==> config.mk <==
export PLATFORM = asap7
export DESIGN_NAME = dff_pipe_reg
export DESIGN_NICKNAME = d
export VERILOG_FILES = /design/src/rtl/dff_pipe_pkg.sv /design/src/rtl/dff_stage.sv /design/src/rtl/dff_pipe_reg.sv
export SDC_FILE = /design/constraint.sdc
export NUM_CORES = 1
export LEC_CHECK = 0
export BUFFER_PORTS_ARGS = -buffer_cell BUFx2_ASAP7_75t_R
export CAP_MARGIN = 10
export CORE_MARGIN = 2
export CORE_UTILIZATION = 55
export CORNER = WC
export CTS_CLUSTER_DIAMETER = 10
export DETAILED_ROUTE_END_ITERATION = 10
export PLACE_DENSITY = 0.85
export SLEW_MARGIN = 20
export SYNTH_ARGS = -nofsm -noshare
export SYNTH_HDL_FRONTEND = slang
export SYNTH_SLANG_ARGS = --single-unit
==> constraint.sdc <==
# times in ps, capacitances in fF
create_clock -name Clock -period 310 [get_ports Clock]
set_input_delay 77.5 -clock Clock [delete_from_list [all_inputs] [get_ports Clock]]
set_output_delay 77.5 -clock Clock [all_outputs]
set_load 1 [all_outputs]
==> src/rtl/dff_pipe_pkg.sv <==
// Shared constants and helpers for the dff_pipe_reg delay-line pipeline.
package dff_pipe_pkg;

  localparam int DFF_PIPE_WIDTH_DEF  = 16;
  localparam int DFF_PIPE_STAGES_DEF = 4;

  // Occupancy must represent 0..stages inclusive.
  function automatic int occ_width(input int stages);
    return $clog2(stages + 1);
  endfunction

endpackage

==> src/rtl/dff_stage.sv <==
// One pipeline stage: WIDTH-bit data register plus its valid bit.
module dff_stage
  import dff_pipe_pkg::*;
#(
  parameter int               WIDTH     = DFF_PIPE_WIDTH_DEF,
  parameter logic [WIDTH-1:0] RESET_VAL = '0
) (
  input  logic             Clock,
  input  logic             Resetn,
  input  logic             SClr,
  input  logic             En,
  input  logic [WIDTH-1:0] d,
  input  logic             d_valid,
  output logic [WIDTH-1:0] q,
  output logic             q_valid
);

  always_ff @(posedge Clock or negedge Resetn) begin
    if (!Resetn) begin
      q       <= RESET_VAL;
      q_valid <= 1'b0;
    end else if (SClr) begin
      q       <= RESET_VAL;
      q_valid <= 1'b0;
    end else if (En) begin
      q       <= d;
      q_valid <= d_valid;
    end
  end

endmodule

==> src/rtl/dff_pipe_reg.sv <==
// WIDTH x STAGES register pipeline with per-stage valid, stall, sync clear and occupancy.
// Build option DFF_PIPE_ZERO_INVALID_EN: stage 0 loads RESET_VAL when the input is invalid.
module dff_pipe_reg
  import dff_pipe_pkg::*;
#(
  parameter int               WIDTH     = DFF_PIPE_WIDTH_DEF,
  parameter int               STAGES    = DFF_PIPE_STAGES_DEF,
  parameter logic [WIDTH-1:0] RESET_VAL = '0
) (
  input  logic                            Clock,
  input  logic                            Resetn,
  input  logic                            En,
  input  logic                            SClr,
  input  logic [WIDTH-1:0]                D,
  input  logic                            Din_valid,
  output logic [WIDTH-1:0]                Q,
  output logic                            Q_valid,
  output logic [STAGES*WIDTH-1:0]         Taps,
  output logic [occ_width(STAGES)-1:0]    Occupancy
);

  localparam int OCC_W = occ_width(STAGES);

  logic [WIDTH-1:0] stage_d [STAGES];
  logic             stage_v [STAGES];
  logic [WIDTH-1:0] d0;

`ifdef DFF_PIPE_ZERO_INVALID_EN
  assign d0 = Din_valid ? D : RESET_VAL;
`else
  assign d0 = D;
`endif

  generate
    if (STAGES < 1) begin : g_bad_stages
      $error("dff_pipe_reg: STAGES must be at least 1");
    end

    for (genvar k = 0; k < STAGES; k++) begin : g_stage
      if (k == 0) begin : g_head
        dff_stage #(.WIDTH(WIDTH), .RESET_VAL(RESET_VAL)) u_stage (
          .Clock   (Clock),
          .Resetn  (Resetn),
          .SClr    (SClr),
          .En      (En),
          .d       (d0),
          .d_valid (Din_valid),
          .q       (stage_d[k]),
          .q_valid (stage_v[k])
        );
      end else begin : g_body
        dff_stage #(.WIDTH(WIDTH), .RESET_VAL(RESET_VAL)) u_stage (
          .Clock   (Clock),
          .Resetn  (Resetn),
          .SClr    (SClr),
          .En      (En),
          .d       (stage_d[k-1]),
          .d_valid (stage_v[k-1]),
          .q       (stage_d[k]),
          .q_valid (stage_v[k])
        );
      end
      assign Taps[k*WIDTH +: WIDTH] = stage_d[k];
    end
  endgenerate

  assign Q       = stage_d[STAGES-1];
  assign Q_valid = stage_v[STAGES-1];

  // Tracks entry vs. exit of valid words, so it equals the valid popcount without an adder tree.
  always_ff @(posedge Clock or negedge Resetn) begin
    if (!Resetn) begin
      Occupancy <= '0;
    end else if (SClr) begin
      Occupancy <= '0;
    end else if (En) begin
      case ({Din_valid, stage_v[STAGES-1]})
        2'b10:   Occupancy <= Occupancy + OCC_W'(1);
        2'b01:   Occupancy <= Occupancy - OCC_W'(1);
        default: Occupancy <= Occupancy;
      endcase
    end
  end

endmodule

Word-level counts from Yosys, hierarchy flattened
Cells that the tools add are included. Widths: inputs -> output; s select.

Register bits after elaboration: 71. Input port bits: 21. Output and inout bits: 84. Word-level logic and storage cells: 35.

Add/subtract/negate cells: 2. Equal/unequal tests: 2. Mux-type cells: 19. Reduce and logical (&&, ||, !) cells: 3.

Operators by type and width (number): $mux 16 (8); $mux 1 (8); $mux 3 (2); $pmux 3 s2 (1); $add 3x1->3 const B (1); $reduce_bool 3->1 (1); $sub 3x1->3 const B (1); $eq 2x1->1 const B (1); $eq 2x2->1 const B (1); $reduce_and 2->1 (1); $reduce_bool 2->1 (1).

Longest topological paths before layout
Gate-level depths: netlist of the first run.

Word-level depth: 4. Mapped depth: 6. Depth with buffers taken out: 4.

Modules after synthesis
Synthesis of the first run repeated with hierarchy kept, for this count alone.

Cell total of the unflattened synthesis: 413. Area total of the unflattened synthesis: 57.839 um^2.

By module, submodules not included: dff_stage (times used 4, cells an instance 92, area an instance 13.297 um^2, sequential area each 6.444 um^2); dff_pipe_reg (times used 1, cells an instance 45, area an instance 4.651 um^2, sequential area each 1.137 um^2).

Least setup slack after synthesis of the first run
Ideal clock, no wire load.

Path kind: register to register. Start: register Occupancy[1]. End: register Occupancy[2]. Library setup time: 33.8 ps. Arrival: 254.5 ps. Data required time: 276.2 ps. Setup slack: 21.7 ps. Cell stages (with the launch flop): 5. Path buffers: 0. Clock period less this slack: 288.3 ps. Path through: DFFASRHQNx1 -> INVx1 -> AND4x1 -> OA211x2 -> AO21x2.

Word-level cells in the longest chain between the ends: 4. Elaborated cells between the ends (all ways): 5. Those cells by class: 2 x add/sub; 3 x mux.

RTL lines: from (decl) (line dff_pipe_reg.sv:19) `output logic [occ_width(STAGES)-1:0] Occupancy`; from (signal assigned) (line dff_pipe_reg.sv:78) `2'b10: Occupancy <= Occupancy + OCC_W'(1);`; from (signal assigned) (line dff_pipe_reg.sv:79) `2'b01: Occupancy <= Occupancy - OCC_W'(1);`; from (signal assigned) (line dff_pipe_reg.sv:80) `default: Occupancy <= Occupancy;`; $sub 3x1->3 or $add 3x1->3 (tied branches) (line dff_pipe_reg.sv:79, dff_pipe_reg.sv:78); $pmux 3 s2 (*) (line dff_pipe_reg.sv:77) `case ({Din_valid, stage_v[STAGES-1]})`; $mux 3 (*) (line dff_pipe_reg.sv:76) `end else if (En) begin`; $mux 3 (*) (line dff_pipe_reg.sv:74) `end else if (SClr) begin`.

Mark *: on every way between the ends. The rest lies on a longest branch, timed or not. The select of a mux whose other input is x is not followed. A chain may end at the register's enable or synchronous reset.

Worst setup path after layout of the first run
Start: register g_stage[3].g_body.u_stage.q_valid. End: output Q_valid.

RTL lines: from (decl) (line dff_stage.sv:15) `output logic q_valid`; from (signal assigned) (line dff_stage.sv:27) `q_valid <= d_valid;`; to (decl) (line dff_pipe_reg.sv:17) `output logic Q_valid,`.

No word-level cell between the ends.

==> impl_metrics.py, run 1 <==
metrics = {
    "yosys": {
        "ys.warnings.count": 1,
        "syn_area_per_cell_um2": 0.140,
        "synth.distinct_cells": 24,
        "synth.ff_latch_count": 71,
        "netlist_instances": 404,
        "yosys.area.top_type_share": 0.475,
        "synth.cell_area_um2": 56.7,
        "synth-seq-area-share": 0.475,
        "netlist_top_cells_area": "DFFASRHQNx1, OA211x2, NAND2x1",
        "synth_top_cell_by_area": "DFFASRHQNx1",
    },
    "floorplanning": {
        "die_span_in_x_um": 14.2,
        "boundaryPins": 105,
        "initial_core_util": 0.562,
        "fp-row-count": 37,
        "die_h_um": 14.2,
        "fp.dieArea_um2": 200,
        "fp.coreArea_um2": 101,
    },
    "global_routing": {
        "global_route.overflow_total": 0,
        "number_of_global_route_vias_before_repair": 3670,
        "maximum_number_of_pins_on_one_net_before_global_route_repair": 37,
        "global_route.usage.total": 0.0711,
        "grt_pass1_wl_um": 1810,
    },
    "cells_and_area": {
        "synthToLayoutAreaGrowth_pct": 27.7,
        "num_antenna_cells": 0,
        "nNetsFinal": 642,
        "finish.utilization": 0.718,
        "drive_above_1_share": 0.564,
        "stdcell_area_um2": 72.4,
    },
    "drt": {
        "drt_iter0_drc": 101,
        "drt.antenna.violating_nets": 0,
        "viasPerCell": 5.87,
        "m4WireLength_um": 153,
        "detail_route.first_pass.iterations": 4,
        "num_vias": 4096,
        "detail_route.wirelength_um": 1210,
        "remaining_drc_errors": 0,
        "post_drt_wl_per_cell_um": 1.73,
        "m3RoutedLength_um": 618,
        "routedLengthm2_um": 387,
    },
    "sta": {
        "relative_max_transition_margin": 0.698,
        "rsz_0062_raised_after_global_routing": "yes",
        "final.setup.tns_ps": -1440,
        "whs_ps": 21.8,
        "final_max_slew_viol_count": 0,
        "fmaxAchievable_mhz": 2930,
        "layout_worst_path_cycle_share": 1.10,
        "final.setup_skew_ps": 7.97,
        "final-setup-viol-count": 85,
        "final-hold-violation-count": 0,
        "worstMarginPinSlew_ps": 96.6,
        "min_setup_slack_post_route_ps": -31.8,
        "period_minus_slack_ps": 342,
    },
    "worst_setup_path": {
        "worst_path_largest_cell_delay_ps": 110,
        "timing_worst_setup_path_type": "reg -> out",
        "crit_path_start_kind": "flip-flop",
        "crit_path_end_kind": "primary output",
        "cp_slowest_cell": "DFFASRHQNx1",
        "cp_data_required_time_ps": 233,
        "path_max_fanout": 4,
        "cp_cell_sequence": "INVx2 -> BUFx3",
        "worstPathArrival_ps": 264,
        "r2r_setup_slack_ps": -7,
    },
    "clock_tree": {
        "numClockSinks": 71,
        "clkLatencyLatePin_ps": 94,
        "cts_made_buffers": 9,
        "cts_root_buf": "BUFx2",
        "tritoncts": "built",
        "ctsHtreeMaxLevel": 3,
        "clock_input_transition_at_the_sequential_cells_of_the_worst_setup_and_hold_paths_ps": 51,
        "clockBufferDepth": 2,
    },
    "power": {
        "power.switching_fraction": 0.315,
        "power_per_cell_area_nw_per_um2": 5720,
        "clkPwrFrac": 0.305,
        "switching_power_mw": 0.130,
        "sequential_group_share_of_total_power": 0.401,
        "comb_power_share": 0.294,
        "internal-power_mw": 0.283,
        "finalPower_mw": 0.414,
        "p_leak_nw": 813,
        "irDropWorstVdd_uv": 2390,
    },
    "run_status": {
        "result_of_the_run": "complete, but fails checks",
        "failed_checks": "setup timing",
    },
    "place": {
        "placedInstanceArea_um2": 60.1,
        "dp.final_hpwl_um": 787,
        "gp_congestion": 0.553,
        "port_buffers": 104,
    },
    "job": {
        "timing.max_cap.violations": 0,
    },
    "hold_path": {
        "hp-class": "in -> reg",
    },
}
## synthesized netlist by cell type
| library cell | count |
|---|---|
| OA211x2 | 70 |
| INVx8 | 1 |
| TIEHIx1 | 1 |
| AO21x2 | 2 |
| BUFx8 | 1 |
| AND2x2 | 1 |
| AND2x4 | 1 |
| INVx1 | 68 |
| OAI21x1 | 2 |
| OA21x2 | 1 |
| NAND2x1 | 68 |
| XNOR2x2 | 1 |
| NOR2x1 | 2 |
| BUFx12f | 8 |
| AND3x1 | 3 |
| AOI21x1 | 1 |
| BUFx2 | 70 |
| INVx4 | 1 |
| AND4x1 | 2 |
| BUFx3 | 11 |
| BUFx6f | 13 |
| DFFASRHQNx1 | 71 |
| INVx2 | 2 |
| BUFx4f | 3 |
## final timing paths
check / endpoint / cells after the start / startpoint
max in group asynchronous: g_stage[2].g_body.u_stage.q[10] / 3 / Resetn
setup reg to reg: Occupancy[2] / 5 / g_stage[3].g_body.u_stage.q_valid
min in group asynchronous: g_stage[2].g_body.u_stage.q[2] / 3 / Resetn
hold reg to reg: g_stage[2].g_body.u_stage.q_valid / 2 / g_stage[1].g_body.u_stage.q_valid
setup / recovery: Q_valid / 2 / g_stage[3].g_body.u_stage.q_valid
hold / removal: g_stage[0].g_head.u_stage.q[14] / 2 / D[14]
## placed cells by master, fill, tap and decap left out
cell type      n
DFFASRHQNx1   71
XNOR2x2        1
AND4x1         2
OA21x2         1
AND3x1         3
AND2x4         1
BUFx2        156
AOI21x1        1
INVx8          1
BUFx6f         5
OAI21x1        2
NAND2x1       68
AO21x2         2
BUFx3         88
INVx4          1
BUFx8          4
BUFx5          3
INVx1         52
TIEHIx1       71
AND2x2         1
OA211x2       70
INVx2         18
NOR2x1         2
## routing by layer
metal / GRT usage / share of wire / up-vias
M7: 0 / 0 / -
M6: 0 / 0 / 0
M5: 0.0276 / 0.041 / 0
M4: 0.0327 / 0.13 / 60
M3: 0.146 / 0.51 / 307
M2: 0.143 / 0.32 / 2179
M1: - / - / 1550
## metrics by stage
step	setup WS, ps	instances
6_report	-31.8	698
5_1_grt	-46.6	698
4_1_cts	-34.4	656
3_5_place_dp	13.8	556
3_3_place_gp	17.6	556
2_1_floorplan	21.7	474
## critical path, delay by kind of cell, from the launching register on
family | cells | cell delay (ps)
DFF | 1 | 110
buffers and inverters | 2 | 62
## final cells by class
| cell class | instances | area, µm² |
|---|---|---|
| inverters | 72 | 3.56 |
| flip-flops and latches | 71 | 26.9 |
| repair buffers | 242 | 19.4 |
| clock buffers | 14 | 1.43 |
| well taps | 74 | 2.16 |
| tie cells | 71 | 3.11 |
| multi-input cells | 154 | 15.8 |
| fillers | 487 | 28.5 |
## power by group through the flow
stage / combinational, mW / clock, mW / sequential (mW)
2_1_floorplan: 0.0800 / 0 / 0.172
3_3_place_gp: 0.0839 / 0 / 0.173
3_5_place_dp: 0.0854 / 0 / 0.173
4_1_cts: 0.113 / 0.126 / 0.166
5_1_grt: 0.129 / 0.133 / 0.167
6_report: 0.122 / 0.126 / 0.166
## timing repair
item | CTS | global route
endpoints found under the hold margin | 15 | 0
setup buffers | 84 | 44
hold buffers | 2 | 0
gates resized for setup | 91 | 11
pin swaps | 0 | 2
setup endpoints to repair | 84 | 86
## flip-flops by register name (all words and copies together) (netlist names)
register and flops:
Occupancy 3, g_stage.g_body.u_stage.q_valid 3, g_stage.g_head.u_stage.q 16, g_stage.g_body.u_stage.q 48, g_stage.g_head.u_stage.q_valid 1
## cell families (layout without fill, tap and decap cells)
logic type,Yosys count,in the layout,share of synthesized area
and+or+nand+nor,77,77,0.120
buffers and inverters,178,328,0.245
xor gates and xnor gates,1,1,0.00283
other,1,71,0.000772
DFF,71,71,0.475
AOI/OAI and AO/OA,76,76,0.156
No activity file was read; power rests on OpenSTA's default activity.
==> run 2, diff against run 1 <==
Settings changed: CAP_MARGIN 10 to 20, CORE_UTILIZATION 55 to 40, PLACE_DENSITY 0.85 to 0.66, SYNTH_HIERARCHICAL set to 1, SYNTH_MINIMUM_KEEP_SIZE set to 0.
==> run 2 against run 1 <==
  * The run still ends with setup timing unresolved
  * Cell area increased by 14%
  * Setup slack improved by 13 ps
  * Core utilization decreased by 12 points
  * Area after synthesis increased by 2.1%
  * Routed wire length increased by 5.4%
  * Sequential share of layout area decreased by 4.7 points
  * Combinational power decreased by 32%
  * Die area increased by 28%
  * Non-clock buffer count increased by 36
  * Sequential cell count unchanged
  * Clock power increased by 28%
  * Clock-buffer cell count increased by 1
  * Critical endpoint is now Taps[24]
  * Highest routed layer unchanged
==> impl_metrics.py, run 2 <==
metrics = {
    "worst_setup_path": {
        "worst_r2r_startpoint": "g_stage[3].g_body.u_stage/q_valid",
        "cp_cell_sequence": "INVx1 -> BUFx3",
        "cp_data_required_time_ps": 233,
        "endpoint_of_the_most_critical_register_to_register_path": "Occupancy[2]",
        "cp_num_buf_inv": 2,
        "worst_path_largest_cell_delay_ps": 100,
        "timing_startpoint_of_the_critical_path": "g_stage[1].g_body.u_stage/q[8]",
        "worstPathArrival_ps": 251,
        "timing.critical_path.max_delay_family": "flip-flops",
        "r2r_setup_slack_ps": 5,
        "timing_worst_setup_path_type": "reg -> out",
        "cp_slowest_cell": "DFFASRHQNx1",
        "crit_path_end_kind": "primary output",
        "path_max_fanout": 2,
        "crit_path_start_kind": "flip-flop",
        "reg2regPathDepth": 6,
    },
    "yosys": {
        "synth_simple_gate_area_share": 0.221,
        "synth.ff_latch_count": 71,
        "synth-seq-area-share": 0.465,
        "netlist_instances": 413,
        "synth.cell_area_um2": 57.8,
        "combinational_family_with_the_most_area_after_synthesis": "simple AND/OR/NAND/NOR gates",
        "synth_commonest_cells": "INVx1, DFFASRHQNx1, AOI21x1",
        "ys.warnings.count": 36,
        "postSynth.asyncResetShare": 1.00,
        "synth_top_cell_by_area": "DFFASRHQNx1",
        "compound_gate_fraction_of_synth_area": 0.153,
        "post_synth_fa_ha_maj_area_fraction": 0,
        "synth.distinct_cells": 21,
        "yosys.area.top_type_share": 0.465,
        "syn_area_per_cell_um2": 0.140,
        "yosys.area_share.xor_xnor": 0.00277,
        "cell_with_the_most_instances_after_synthesis": "INVx1",
        "netlist_top_cells_area": "DFFASRHQNx1, AOI21x1, NAND2x1",
        "synthFlopType": "DFFASRHQNx1",
    },
    "sta": {
        "final-setup-viol-count": 84,
        "worstMarginPinSlew_ps": 144,
        "final_max_slew_viol_count": 0,
        "final.setup_skew_ps": 5.68,
        "layout_worst_path_cycle_share": 1.06,
        "relative_max_transition_margin": 0.550,
        "final-hold-violation-count": 0,
        "min_setup_slack_post_route_ps": -18.5,
        "rsz_0062_raised_after_global_routing": "yes",
        "fmaxAchievable_mhz": 3040,
        "period_minus_slack_ps": 328,
    },
    "drt": {
        "drt.antenna.violating_nets": 0,
        "num_vias": 4305,
        "remaining_drc_errors": 0,
        "detail_route.wirelength_um": 1270,
        "detail_route.first_pass.iterations": 3,
        "post_drt_wl_per_cell_um": 1.56,
        "drt_iter0_drc": 75,
        "viasPerCell": 5.26,
    },
    "cells_and_area": {
        "num_antenna_cells": 0,
        "fillers": 759,
        "stdcell_area_um2": 82.8,
        "synthToLayoutAreaGrowth_pct": 43.1,
        "leading_cell_type_in_the_layout_fill_and_taps_excluded": "BUFx2",
        "register_cell_area_after_layout_um2": 26.9,
        "largest_registers": "g_stage.g_body.u_stage/q x48, g_stage.g_head.u_stage/q x16",
        "nNetsFinal": 748,
        "largest_register": "g_stage.g_body.u_stage/q",
        "multi_input_area_um2": 21.9,
        "drive_above_1_share": 0.527,
        "largest_register_ff_count": 48,
        "finish.cell_count_without_fillers": 818,
        "most-common-layout-cells": "BUFx2, BUFx3, DFFASRHQNx1, TIEHIx1, AOI21x1",
    },
    "floorplanning": {
        "die_span_in_x_um": 16.0,
        "fp.coreArea_um2": 139,
        "fp.dieArea_um2": 257,
        "die_h_um": 16.0,
        "fp-row-count": 43,
        "initial_core_util": 0.417,
        "boundaryPins": 105,
    },
    "place": {
        "dp.final_hpwl_um": 884,
        "place.detailed.instances": 647,
        "gp_congestion": 0.519,
        "dp_slack_ps": 15.2,
        "port_buffers": 104,
        "placedInstanceArea_um2": 67.7,
    },
    "hold_path": {
        "hp-class": "in -> reg",
        "worst_hold_path.endpoint": "g_stage[0].g_head.u_stage/q[15]",
        "worstHoldPathCells": 3,
        "hold_start": "D[15]",
    },
    "clock_tree": {
        "ctsHtreeMaxLevel": 3,
        "clockBufferDepth": 2,
        "tritoncts": "built",
        "numClockSinks": 71,
        "clkLatencyLatePin_ps": 90,
        "cts_made_buffers": 9,
        "cts_root_buf": "BUFx4",
        "clock_input_transition_at_the_sequential_cells_of_the_worst_setup_and_hold_paths_ps": 32,
    },
    "run_status": {
        "result_of_the_run": "complete, but fails checks",
        "failed_checks": "setup timing",
    },
    "power": {
        "power_per_cell_area_nw_per_um2": 4560,
        "p_leak_nw": 1170,
        "irDropWorstVdd_uv": 2550,
    },
    "global_routing": {
        "global_route.overflow_total": 0,
        "maximum_number_of_pins_on_one_net_before_global_route_repair": 28,
        "global_route.usage.total": 0.0616,
        "grt_pass1_wl_um": 2080,
        "number_of_global_route_vias_before_repair": 4214,
    },
    "job": {
        "timing.max_cap.violations": 0,
    },
}
run 2: worst max path at each step:
stage	cells after the start	end
after detailed placement	5	Occupancy[1]
after global placement	5	Occupancy[1]
final	2	Taps[24]
after CTS	2	Taps[45]
after global routing	2	Taps[25]
after floorplan	5	Occupancy[1]
run 2: cells by family after synthesis:
kind of cell              count (synthesis)
AOI/OAI and AO/OA                        76
xor gates and xnor gates                  1
DFF                                      71
and+or+nand+nor                         146
other                                     5
buffers and inverters                   114
run 2: per-stage QoR:
stage                     TNS [ps]  hold WS, ps  total power, mW  utilization
after detailed placement         0          106            0.200        0.489
after CTS                    -1175         12.3            0.380        0.591
after global routing         -2073         8.09            0.393        0.597
after floorplan                  0         49.3            0.186            -
after global placement           0          105            0.199        0.489
final                         -874         14.7            0.378        0.597
run 2: worst min-delay path, stage by stage:
cell and delay [ps]:
BUFx2 23, NAND2x1 15, AOI21x1 14
run 2: cell type report:
class | count | area share
Multi-Input combinational cell | 223 | 0.264
Inverter | 73 | 0.0407
Tie cell | 71 | 0.0375
Clock inverter | 1 | 0.000881
Clock buffer | 15 | 0.0232
Sequential cell | 71 | 0.325
Tap cell | 86 | 0.0303
Timing Repair Buffer | 278 | 0.278
run 2: power breakdown:
| group | internal (mW) | total (mW) | switching (mW) |
|---|---|---|---|
| Sequential | 0.131 | 0.134 | 0.00317 |
| Combinational | 0.0383 | 0.0825 | 0.0432 |
| Clock | 0.0906 | 0.161 | 0.0708 |
| Total | 0.260 | 0.378 | 0.117 |
run 2: per-layer routing:
metal	track usage	up-vias	routed length [µm]	part of all wire
M3	0.124	201	614	0.48
M1	-	1763	-	-
M2	0.131	2289	496	0.39
M7	0	-	0	0
M4	0.0228	52	121	0.095
M6	0	0	0	0
M5	0.0215	0	42	0.033
run 2: what timing repair did:
| item | 4_1_cts | 5_1_grt |
|---|---|---|
| gates resized for setup | 93 | 26 |
| pin swaps | 2 | 24 |
| endpoints found under the setup margin | 84 | 105 |
| hold endpoints to repair | 11 | 0 |
| hold buffers | 1 | 0 |
| setup buffers | 147 | 27 |
